File: config.mk
export PLATFORM = ihp-sg13g2
export DESIGN_NAME = spi_led_scheduler
export DESIGN_NICKNAME = d
export VERILOG_FILES = /design/src/rtl/spi_led_scheduler.sv
export SDC_FILE = /design/constraint.sdc
export NUM_CORES = 1
export LEC_CHECK = 0
export ABC_AREA = 1
export BUFFER_PORTS_ARGS = -buffer_cell sg13g2_buf_2
export CAP_MARGIN = 20
export CORE_MARGIN = 20
export CORE_UTILIZATION = 56
export CTS_CLUSTER_SIZE = 4
export DETAILED_ROUTE_END_ITERATION = 12
export GPL_ROUTABILITY_DRIVEN = 0
export PLACE_DENSITY_LB_ADDON = 0.08
export REMOVE_ABC_BUFFERS = 1
export SYNTH_ARGS = -nofsm -noshare
export SYNTH_HDL_FRONTEND = slang
export SYNTH_SLANG_ARGS = --single-unit
File: constraint.sdc
create_clock -name clk -period 2.21 [get_ports clk]
set_input_delay 0.1105 -clock clk [delete_from_list [all_inputs] [get_ports clk]]
set_output_delay 0.1105 -clock clk [all_outputs]
set_load 0.03 [all_outputs]
File: src/rtl/spi_led_scheduler.sv
// spi_led_scheduler: frame sequencer in front of a byte-wide SPI master.
// Plays a 4-frame LED-driver init sequence after reset, then serves two
// round-robin frame requesters. Each 16-bit frame goes out as two bytes,
// high byte first. A minimum gap is kept between frames, and each byte
// has a timeout.
// Timing: the per-byte counter is cleared on the edge that leaves
// SEND_x. The timeout fires on the edge where it would reach
// TIMEOUT_CYCLES-1, so a byte waits at most TIMEOUT_CYCLES-1 cycles.
// GAP lasts GAP_CYCLES cycles, starting the cycle after the last spi_done.
module spi_led_scheduler #(
  parameter int         GAP_CYCLES     = 4,
  parameter int         TIMEOUT_CYCLES = 1024,
  parameter logic [7:0] INTENSITY      = 8'h07,
  parameter logic [7:0] SCAN_LIMIT     = 8'h07
) (
  input  logic        clk,
  input  logic        reset,
  input  logic        req0,
  input  logic [15:0] frame0,
  output logic        ack0,
  input  logic        req1,
  input  logic [15:0] frame1,
  output logic        ack1,
  output logic        spi_start,
  output logic [7:0]  spi_data,
  input  logic        spi_done,
  output logic        busy,
  output logic        init_done,
  output logic        err
);

  localparam logic [15:0] TO_LAST  = 16'(TIMEOUT_CYCLES - 1);
  localparam logic [7:0]  GAP_LAST = 8'(GAP_CYCLES - 1);

  typedef enum logic [2:0] {
    S_INIT_LOAD, S_IDLE, S_SEND_HI, S_WAIT_HI, S_SEND_LO, S_WAIT_LO, S_GAP
  } state_t;

  state_t      r_state;
  logic [1:0]  r_idx;
  logic        r_last;
  logic [15:0] r_frame;
  logic [15:0] r_to_cnt;
  logic [7:0]  r_gap_cnt;
  logic        r_ack0, r_ack1, r_spi_start, r_busy, r_init_done, r_err;
  logic [7:0]  r_spi_data;

  logic        w_grant1;
  logic [15:0] w_gnt_frame;
  logic [15:0] w_init_frame;
  logic [15:0] w_to_nxt;
  logic        w_timeout;

  // Init table lookup for the current index
  always_comb begin
    w_init_frame = 16'h0;
    case (r_idx)
      2'd0: w_init_frame = {8'h0C, 8'h01};
      2'd1: w_init_frame = {8'h0B, SCAN_LIMIT};
      2'd2: w_init_frame = {8'h09, 8'h00};
      2'd3: w_init_frame = {8'h0A, INTENSITY};
      default: w_init_frame = 16'h0;
    endcase
  end

  // Round-robin: requester 1 wins if alone, or on a tie when 0 went last
  assign w_grant1    = req1 & (~req0 | ~r_last);
  assign w_gnt_frame = w_grant1 ? frame1 : frame0;
  assign w_to_nxt    = r_to_cnt + 16'd1;
  assign w_timeout   = (w_to_nxt == TO_LAST);

  // Sequencer FSM; all outputs registered
  always_ff @(posedge clk) begin
    if (!reset) begin
      r_state     <= S_INIT_LOAD;
      r_idx       <= 2'd0;
      r_last      <= 1'b1;
      r_frame     <= 16'h0;
      r_to_cnt    <= 16'h0;
      r_gap_cnt   <= 8'h0;
      r_ack0      <= 1'b0;
      r_ack1      <= 1'b0;
      r_spi_start <= 1'b0;
      r_spi_data  <= 8'h0;
      r_busy      <= 1'b0;
      r_init_done <= 1'b0;
      r_err       <= 1'b0;
    end else begin
      r_ack0      <= 1'b0;
      r_ack1      <= 1'b0;
      r_spi_start <= 1'b0;
      case (r_state)
        S_INIT_LOAD: begin
          r_frame     <= w_init_frame;
          r_spi_data  <= w_init_frame[15:8];
          r_spi_start <= 1'b1;
          r_busy      <= 1'b1;
          r_state     <= S_SEND_HI;
        end
        S_IDLE: begin
          if (r_init_done && (req0 || req1)) begin
            r_frame     <= w_gnt_frame;
            r_spi_data  <= w_gnt_frame[15:8];
            r_spi_start <= 1'b1;
            r_ack0      <= ~w_grant1;
            r_ack1      <= w_grant1;
            r_last      <= w_grant1;
            r_busy      <= 1'b1;
            r_state     <= S_SEND_HI;
          end
        end
        S_SEND_HI: begin
          r_to_cnt <= 16'h0;
          r_state  <= S_WAIT_HI;
        end
        S_WAIT_HI: begin
          if (spi_done) begin
            r_spi_data  <= r_frame[7:0];
            r_spi_start <= 1'b1;
            r_state     <= S_SEND_LO;
          end else if (w_timeout) begin
            r_err     <= 1'b1;
            r_gap_cnt <= 8'h0;
            r_state   <= S_GAP;
          end else begin
            r_to_cnt <= w_to_nxt;
          end
        end
        S_SEND_LO: begin
          r_to_cnt <= 16'h0;
          r_state  <= S_WAIT_LO;
        end
        S_WAIT_LO: begin
          if (spi_done) begin
            r_gap_cnt <= 8'h0;
            r_state   <= S_GAP;
          end else if (w_timeout) begin
            r_err     <= 1'b1;
            r_gap_cnt <= 8'h0;
            r_state   <= S_GAP;
          end else begin
            r_to_cnt <= w_to_nxt;
          end
        end
        S_GAP: begin
          if (r_gap_cnt == GAP_LAST) begin
            if (!r_init_done && r_idx != 2'd3) begin
              r_idx   <= r_idx + 2'd1;
              r_state <= S_INIT_LOAD;
            end else begin
              r_init_done <= 1'b1;
              r_busy      <= 1'b0;
              r_state     <= S_IDLE;
            end
          end else begin
            r_gap_cnt <= r_gap_cnt + 8'd1;
          end
        end
        default: r_state <= S_INIT_LOAD;
      endcase
    end
  end

  assign ack0      = r_ack0;
  assign ack1      = r_ack1;
  assign spi_start = r_spi_start;
  assign spi_data  = r_spi_data;
  assign busy      = r_busy;
  assign init_done = r_init_done;
  assign err       = r_err;

endmodule

======== After elaboration in Yosys (flattened, before gate mapping) ========
Cells that the tools add are included.
word-level totals
  input bits .............................. 37
  output and inout bits ................... 14
  ROM bits ................................ 0
  logic and storage cells ................. 96
  flip-flop bits (word level) ............. 52
  bits in latches ......................... 0
  memory bits (writable) .................. 0
  memories ................................ 0
operators by class
  magnitude comparators ................... 0
  shift operators ......................... 0
  bitwise operators ....................... 7
  multiply operators ...................... 0
  reduce and logical (&&, ||, !) cells .... 24
  multiplexer cells ....................... 29
  eq/ne operators ......................... 20
  $add $sub $neg .......................... 3
  divide/modulo/power cells ............... 0
operators with widths
  kind                                                                      count
  16-bit case mux with 4 select lines                                       1
  8-bit two-way mux                                                         7
  16-bit two-way mux                                                        3
  8-bit case mux with 3 select lines                                        2
  16-bit case mux with 2 select lines                                       1
  3-bit case mux with 7 select lines                                        1
  3-bit AND reduction                                                       7
  2-bit inequality test (second input constant)                             9
  16-bit by 1-bit adder with 16-bit output (second input constant)          1
  16-bit by 10-bit equality test with 1-bit output (second input constant)  1
  8-bit case mux with 2 select lines                                        1
  3-bit two-way mux                                                         5
  3-bit equality test (second input constant)                               3
  3-bit nonzero test                                                        3
  8-bit by 1-bit adder with 8-bit output (second input constant)            1
  8-bit by 2-bit equality test with 1-bit output (second input constant)    1
  3-bit by 2-bit equality test with 1-bit output (second input constant)    2
  1-bit two-way mux                                                         6
  1-bit case mux with 3 select lines                                        2
  2-bit AND reduction                                                       3
  1-bit NOT                                                                 5
  2-bit equality test (second input constant)                               2
  4-bit AND reduction                                                       1
  2-bit nonzero test                                                        2
  11 further kinds                                                          13

======== Logic depth before layout (Yosys ltp) ========
Gate-level depths: netlist (run 1).
  word-level depth ........................ 6
  mapped depth ............................ 15

======== Worst setup path after synthesis (run 1) ========
No wires, ideal clock.
  path kind ............................... register -> register
  start ................................... register r_to_cnt[1]
  end ..................................... register r_to_cnt[7]
  arrival time ............................ 1595 ps
  data required time ...................... 2087 ps
  buffers on the path ..................... 1
  setup time .............................. 123 ps
  clock period less this slack ............ 1718 ps
  setup slack ............................. 492 ps
  cell stages (with the launch flop) ...... 13
  cell sequence ........................... dfrbpq_1 > nand2_2 > nor2_2 > nand4_1 > nor3_2 > nand4_1 > nor3_1 > nor2_1 > nand2_2 > nand2_2 > buf_8 > o21ai_1 > a21oi_1
between the ends
  word-level cells in the longest chain between the ends .. 4
RTL lines
  what                                                                                         RTL line      source
  start, declared                                                                              43            logic [15:0] r_to_cnt;
  start signal, assigned                                                                       126           r_to_cnt <= w_to_nxt;
  start signal, assigned                                                                       142           r_to_cnt <= w_to_nxt;
  16-bit by 1-bit adder with 16-bit output (*)                                                 69            assign w_to_nxt = r_to_cnt + 16'd1;
  16-bit by 10-bit equality test with 1-bit output or 16-bit two-way mux (tied branches)       70, 121, 137
  2-bit inequality test (no source line) or 16-bit two-way mux (tied branches)                 n/a
  3-bit AND reduction (no source line) or 16-bit case mux with 2 select lines (tied branches)  n/a
Every way passes the cells marked *; elsewhere a longest branch is shown, timed or not. The select of a mux whose other input is x is not followed.
A chain may end at the register's enable or synchronous reset.

======== Final worst setup path (run 1) ========
  start ................................... register r_to_cnt[1]
  end ..................................... register r_gap_cnt[7]
between the ends
  word-level cells in the longest chain between the ends .. 5
RTL lines
  what                                                  RTL line  source
  16-bit by 1-bit adder with 16-bit output (*)          69
  16-bit by 10-bit equality test with 1-bit output (*)  70        assign w_timeout = (w_to_nxt == TO_LAST);
  8-bit two-way mux (*)                                 n/a
  8-bit two-way mux, on equally long branches           n/a
  8-bit case mux with 3 select lines (*)                n/a
  end signal, assigned                                  156       r_gap_cnt <= r_gap_cnt + 8'd1;
  end, declared                                         44        logic [7:0] r_gap_cnt;
Marks and branches as above.

==> results.toml, run 1 <==
[clock_tree]
cts_tree = "done"
clkLatencyLatePin_ns = 0.23
cts.sinks = 52
clk_pin_slew_ns = 0.05
ctsRootBufferMaster = "buf_4"
cts_buffers = 9
cts-resized-gates = 0
postCtsSetupBuffers = 0
postCtsHoldBufs = 0
cts_buffer_depth = 2
h-tree-depth = 3

[routing]
routedWlPerCell_um = 19.5
wl_metal2_mm = 5.69
routed_wl_mm = 10.5
num_vias = 2909
wl_metal4_um = 222
vias_per_cell = 5.39
drtIter0Drc = 166
ant_nets = 0
drc_errors = 0
highest-signal-layer = "Metal4"
dr.pass1.iters = 4
metal3WireLength_mm = 4.62

[synthesis]
syn_inst = 411
yosysUniqueCellTypes = 24
synth.area.top_cells = "dfrbpq_1, a21oi_1, o21ai_1"
synthFlopType = "dfrbpq_1"
syn_area_per_cell_um2 = 13.3
ys_ff_latch = 52
synth_top_area_share = 0.466
yosysSeqAreaShare = 0.466
syn_area_um2 = 5460
yosysWarnings = 1
post-synth-top-area-cell = "dfrbpq_1"

[timing]
skew_ns = 0.00755
setup_tns_ns = 0
fmax_ghz = 0.515
finalCritPeriodShare = 0.879
drv_slew = 0
fin_crit_ns = 1.94
final_hold_viol_count = 0
rsz0062_at_grt = "no"
drv_fanout = 0
tightest_slew_ns = 0.360
max-slew-margin-rel = 0.857
setup_viol = 0

[setup_path]
critPathKind = "register to register"
critPathRequiredTime_ns = 2.31
cp-end-kind = "register"
cp_max_fo = 7
cp-start-kind = "register"
crit_buf_inv = 2
reg2reg_depth = 12
crit_path_top_delay_cell = "nand4_1"
worstPathCellList = "nand2_2 > nor2_2 > nand4_1 > nor3_2 > nand4_1 > nor3_1 > nor2_1 > nand2_2 > buf_1 > buf_1 > nand3_1 > a21oi_1"
cp.depth = 12
path_delay_family = "simple AND/OR/NAND/NOR gates"
cpPeakStageDelay_ns = 0.25
worstPathArrival_ns = 2.05

[die]
num_rows = 25
die_h_um = 139
die-area_um2 = 19300
ios = 51
start_util = 0.588
die-width_um = 139
num_tap_cells = 0
fp.coreArea_um2 = 9300

[finish]
area_growth_pct = 19.6
multiInputGateArea_um2 = 2450
regArea_um2 = 2550
layout_commonest_cell = "a21oi_1"
antenna_cells = 0
nNetsFinal = 575
final_cell_mix = "a21oi_1, inv_1, dfrbpq_1, tiehi, buf_2"
drive_gt1_frac = 0.124
nFillCells = 482

[placement]
io_buffers = 50
dpl.hpwl_mm = 8.60

[pwr]
internal_power_mw = 1.69
p_comb_frac = 0.178
totalPowerFinal_mw = 2.20
pwr-share-clk = 0.163
irDropWorstVdd_v = 0.00344
p_switching_mw = 0.512
power_frac_seq = 0.659
p_per_area_nw_per_um2 = 337
leakage_nw = 197
swShare = 0.233

[min_path]
holdPathStages = 3
hp-class = "input port to register"

[global_route]
grt_max_degree = 9
grt_overflow = 0
grt_pass1_vias = 2882
antenna_found_initial = 0
grt_pass1_wl_mm = 16.9
grt.total_usage = 0.0759

[job]
max_cap_violations = 0

[run_status]
status = "complete, no violations"
==> stage by stage <==
step	util	instance area, um^2	instances	worst slack (ns)	hold WS, ns
after floorplan	-	5740	451	0.340	0.198
after global placement	0.686	6380	527	0.400	0.287
after detailed placement	0.686	6380	527	0.313	0.293
after CTS	0.703	6530	540	0.284	0.0999
after global routing	0.703	6530	540	0.0814	0.107
final	0.703	6530	540	0.267	0.110
==> layer usage <==
| layer | track usage | up-vias |
|---|---|---|
| Metal5 | 0 | - |
| Metal4 | 0.000966 | 0 |
| Metal3 | 0.116 | 36 |
| Metal2 | 0.197 | 1285 |
| Metal1 | - | 1588 |
==> kinds of logic after synthesis <==
family	synth area share
other	0.00133
AOI/OAI and AO/OA	0.205
and+or+nand+nor	0.228
buffers and inverters	0.0840
DFF	0.466
xor gates and xnor gates	0.0159
==> registers in the layout, indices dropped and copies added (netlist names) <==
name / cells
r_state: 3
ack1: 1
r_gap_cnt: 8
ack0: 1
r_to_cnt: 16
err: 1
init_done: 1
r_idx: 2
r_frame: 8
busy: 1
spi_data: 8
r_last: 1
spi_start: 1
==> worst min-delay path, stage by stage <==
cell and delay (ns):
buf_2 0.06, o21ai_1 0.09, a21oi_1 0.05
==> power groups by stage <==
stage / clock [mW] / sequential [mW] / combinational [mW]
after floorplan: 0 / 1.49 / 0.211
after global placement: 0 / 1.46 / 0.378
after detailed placement: 0 / 1.47 / 0.388
after CTS: 0.371 / 1.45 / 0.391
after global routing: 0.400 / 1.46 / 0.438
final: 0.358 / 1.45 / 0.393
==> path summary, 6_finish.rpt <==
path	endpoint	start	slack, ns
setup reg to reg	r_gap_cnt[7]	r_to_cnt[1]	0.27
hold / removal	r_frame[4]	frame0[4]	0.11
hold reg to reg	err	err	0.30
setup / recovery	r_gap_cnt[7]	r_to_cnt[1]	0.27
==> cells in the mapped netlist, types with 2 or more instances <==
cell type / n
a21oi_1: 77
nand2b_1: 7
inv_1: 65
nor2b_1: 7
buf_1: 9
nand2_1: 41
nor2_1: 48
and2_1: 2
xor2_1: 3
nand2_2: 4
nand3_1: 21
nor3_1: 13
xnor2_1: 3
o21ai_1: 45
dfrbpq_1: 52
nand4_1: 6
==> cell type report <==
class | instances | area share
clock buffer | 9 | 0.0200
clock inverter | 4 | 0.00333
inverter | 66 | 0.0553
multi-input combinational | 281 | 0.375
sequential | 52 | 0.390
tie | 52 | 0.0578
timing repair buffer | 76 | 0.0986
Note: power is estimated with default switching activity, not from simulation.
==> run 2: changes to the inputs <==
Clock period 2.21 ns to 1.97 ns, I/O delays scaled along.
==> results.toml, run 2 (synthesized netlist as in run 1, its figures left out) <==
[global_route]
antenna_found_initial = 0
grt.total_usage = 0.0781
grt_max_degree = 9
grt_overflow = 0
grt_pass1_vias = 2920
grt_pass1_wl_mm = 17.4

[timing]
drv_fanout = 0
setup_viol = 0
max-slew-margin-rel = 0.860
skew_ns = 0.00619
drv_slew = 0
finalCritPeriodShare = 0.953
fmax_ghz = 0.532
final_hold_viol_count = 0
tightest_slew_ns = 0.352
fin_ws_ns = 0.0916
fin_crit_ns = 1.88

[finish]
antenna_cells = 0
area_growth_pct = 21.1
regArea_um2 = 2550
largest_register_ffs = 16
nNetsFinal = 584
final_cells = 549
multiInputGateArea_um2 = 2460
top_register = "r_to_cnt"
nFillCells = 484
drive_gt1_frac = 0.129
final_cell_mix = "a21oi_1, inv_1, buf_2, dfrbpq_1, tiehi"
layout_commonest_cell = "a21oi_1"

[pwr]
power_frac_seq = 0.660
totalPowerFinal_mw = 2.46
p_switching_mw = 0.570
swShare = 0.231
internal_power_mw = 1.89
p_comb_frac = 0.177
p_per_area_nw_per_um2 = 373
leakage_nw = 190
irDropWorstVdd_v = 0.00325
pwr-share-clk = 0.163

[setup_path]
critPathRequiredTime_ns = 2.07
path_delay_family = "simple AND/OR/NAND/NOR gates"
cp-start-kind = "register"
crit_buf_inv = 2
crit_path_top_delay_cell = "dfrbpq_1"
cpPeakStageDelay_ns = 0.23
cp-end-kind = "register"
critPathKind = "register to register"
worstPathCellList = "nand2_1 > nor2_2 > nand4_1 > nor3_2 > nand4_1 > buf_1 > xnor2_1 > nor2_2 > nand2_2 > nand2_2 > buf_1 > nor2_1 > nor3_1"
worstPathArrival_ns = 1.98
cp_max_fo = 6

[clock_tree]
ctsRootBufferMaster = "buf_4"
h-tree-depth = 3
cts_tree = "done"
cts.sinks = 52
clk_pin_slew_ns = 0.05
cts_buffer_depth = 2
cts_buffers = 9
clkLatencyLatePin_ns = 0.23

[placement]
dpl.hpwl_mm = 8.64
place_ws_ns = 0.0789
io_buffers = 50
placed_cells = 526

[routing]
num_vias = 2980
wl_metal4_um = 501
metal3WireLength_mm = 4.50
routed_wl_mm = 10.9
wl_metal2_mm = 5.86
drtIter0Drc = 131
ant_nets = 0
dr.pass1.iters = 4
vias_per_cell = 5.43
routedWlPerCell_um = 19.8
drc_errors = 0

[min_path]
hp-class = "input port to register"

[die]
start_util = 0.588
fp.coreArea_um2 = 9300
die-width_um = 139
num_tap_cells = 0
num_rows = 25
ios = 51
die-area_um2 = 19300
die_h_um = 139

[job]
max_cap_violations = 0

[run_status]
status = "complete, no violations"
## run 2: changes by cell type in the layout (fill, tap and decap cells not counted), sizes merged
cell	previous run	this run
buf	85	94
## run 2: stage by stage
stage,hold slack (ns),setup TNS (ns),area (um^2),utilization
global route,0.0447,-0.328,6620,0.712
finish,0.0707,0,6620,0.712
global placement,0.286,0,6370,0.685
CTS,0.0580,0,6530,0.702
floorplan,0.186,0,5740,-
detailed placement,0.290,0,6370,0.685
## run 2: worst paths after layout
kind	startpoint	endpoint	slack, ns	cells after the start
min reg2reg	r_to_cnt[7]	r_to_cnt[7]	0.30	2
max	r_to_cnt[3]	r_to_cnt[4]	0.09	13
min	reset	spi_data[1]	0.07	3
max reg2reg	r_to_cnt[3]	r_to_cnt[4]	0.09	13
## run 2: area by class of cell
| cell class | instances | share of cell area |
|---|---|---|
| Timing Repair Buffer | 85 | 0.108 |
| Clock inverter | 4 | 0.00329 |
| Multi-Input combinational cell | 281 | 0.372 |
| Sequential cell | 52 | 0.385 |
| Clock buffer | 9 | 0.0197 |
| Tie cell | 52 | 0.0570 |
| Inverter | 66 | 0.0551 |
## run 2: worst min-delay path: cells and delay by family
kind                   cells  cell delay, ns
AOI/OAI and AO/OA          2            0.08
buffers and inverters      1            0.09
## run 2: power groups by stage
stage	clock network, mW	registers [mW]	logic (mW)
floorplan	0	1.67	0.237
global placement	0	1.64	0.423
detailed placement	0	1.65	0.432
CTS	0.415	1.63	0.436
global route	0.453	1.63	0.493
finish	0.402	1.63	0.437
## run 2: repair_timing
item,CTS,global route
hold buffers,0,0
endpoints found under the setup margin,0,22
setup buffers,0,10
gates resized for setup,0,4
## run 2: per-layer routing
| metal | GRT usage | vias to the layer above | share of wire |
|---|---|---|---|
| Metal1 | - | 1612 | - |
| Metal2 | 0.207 | 1271 | 0.54 |
| Metal3 | 0.117 | 95 | 0.41 |
| Metal4 | 0 | 2 | 0.046 |
| Metal5 | 0 | - | 0.00028 |
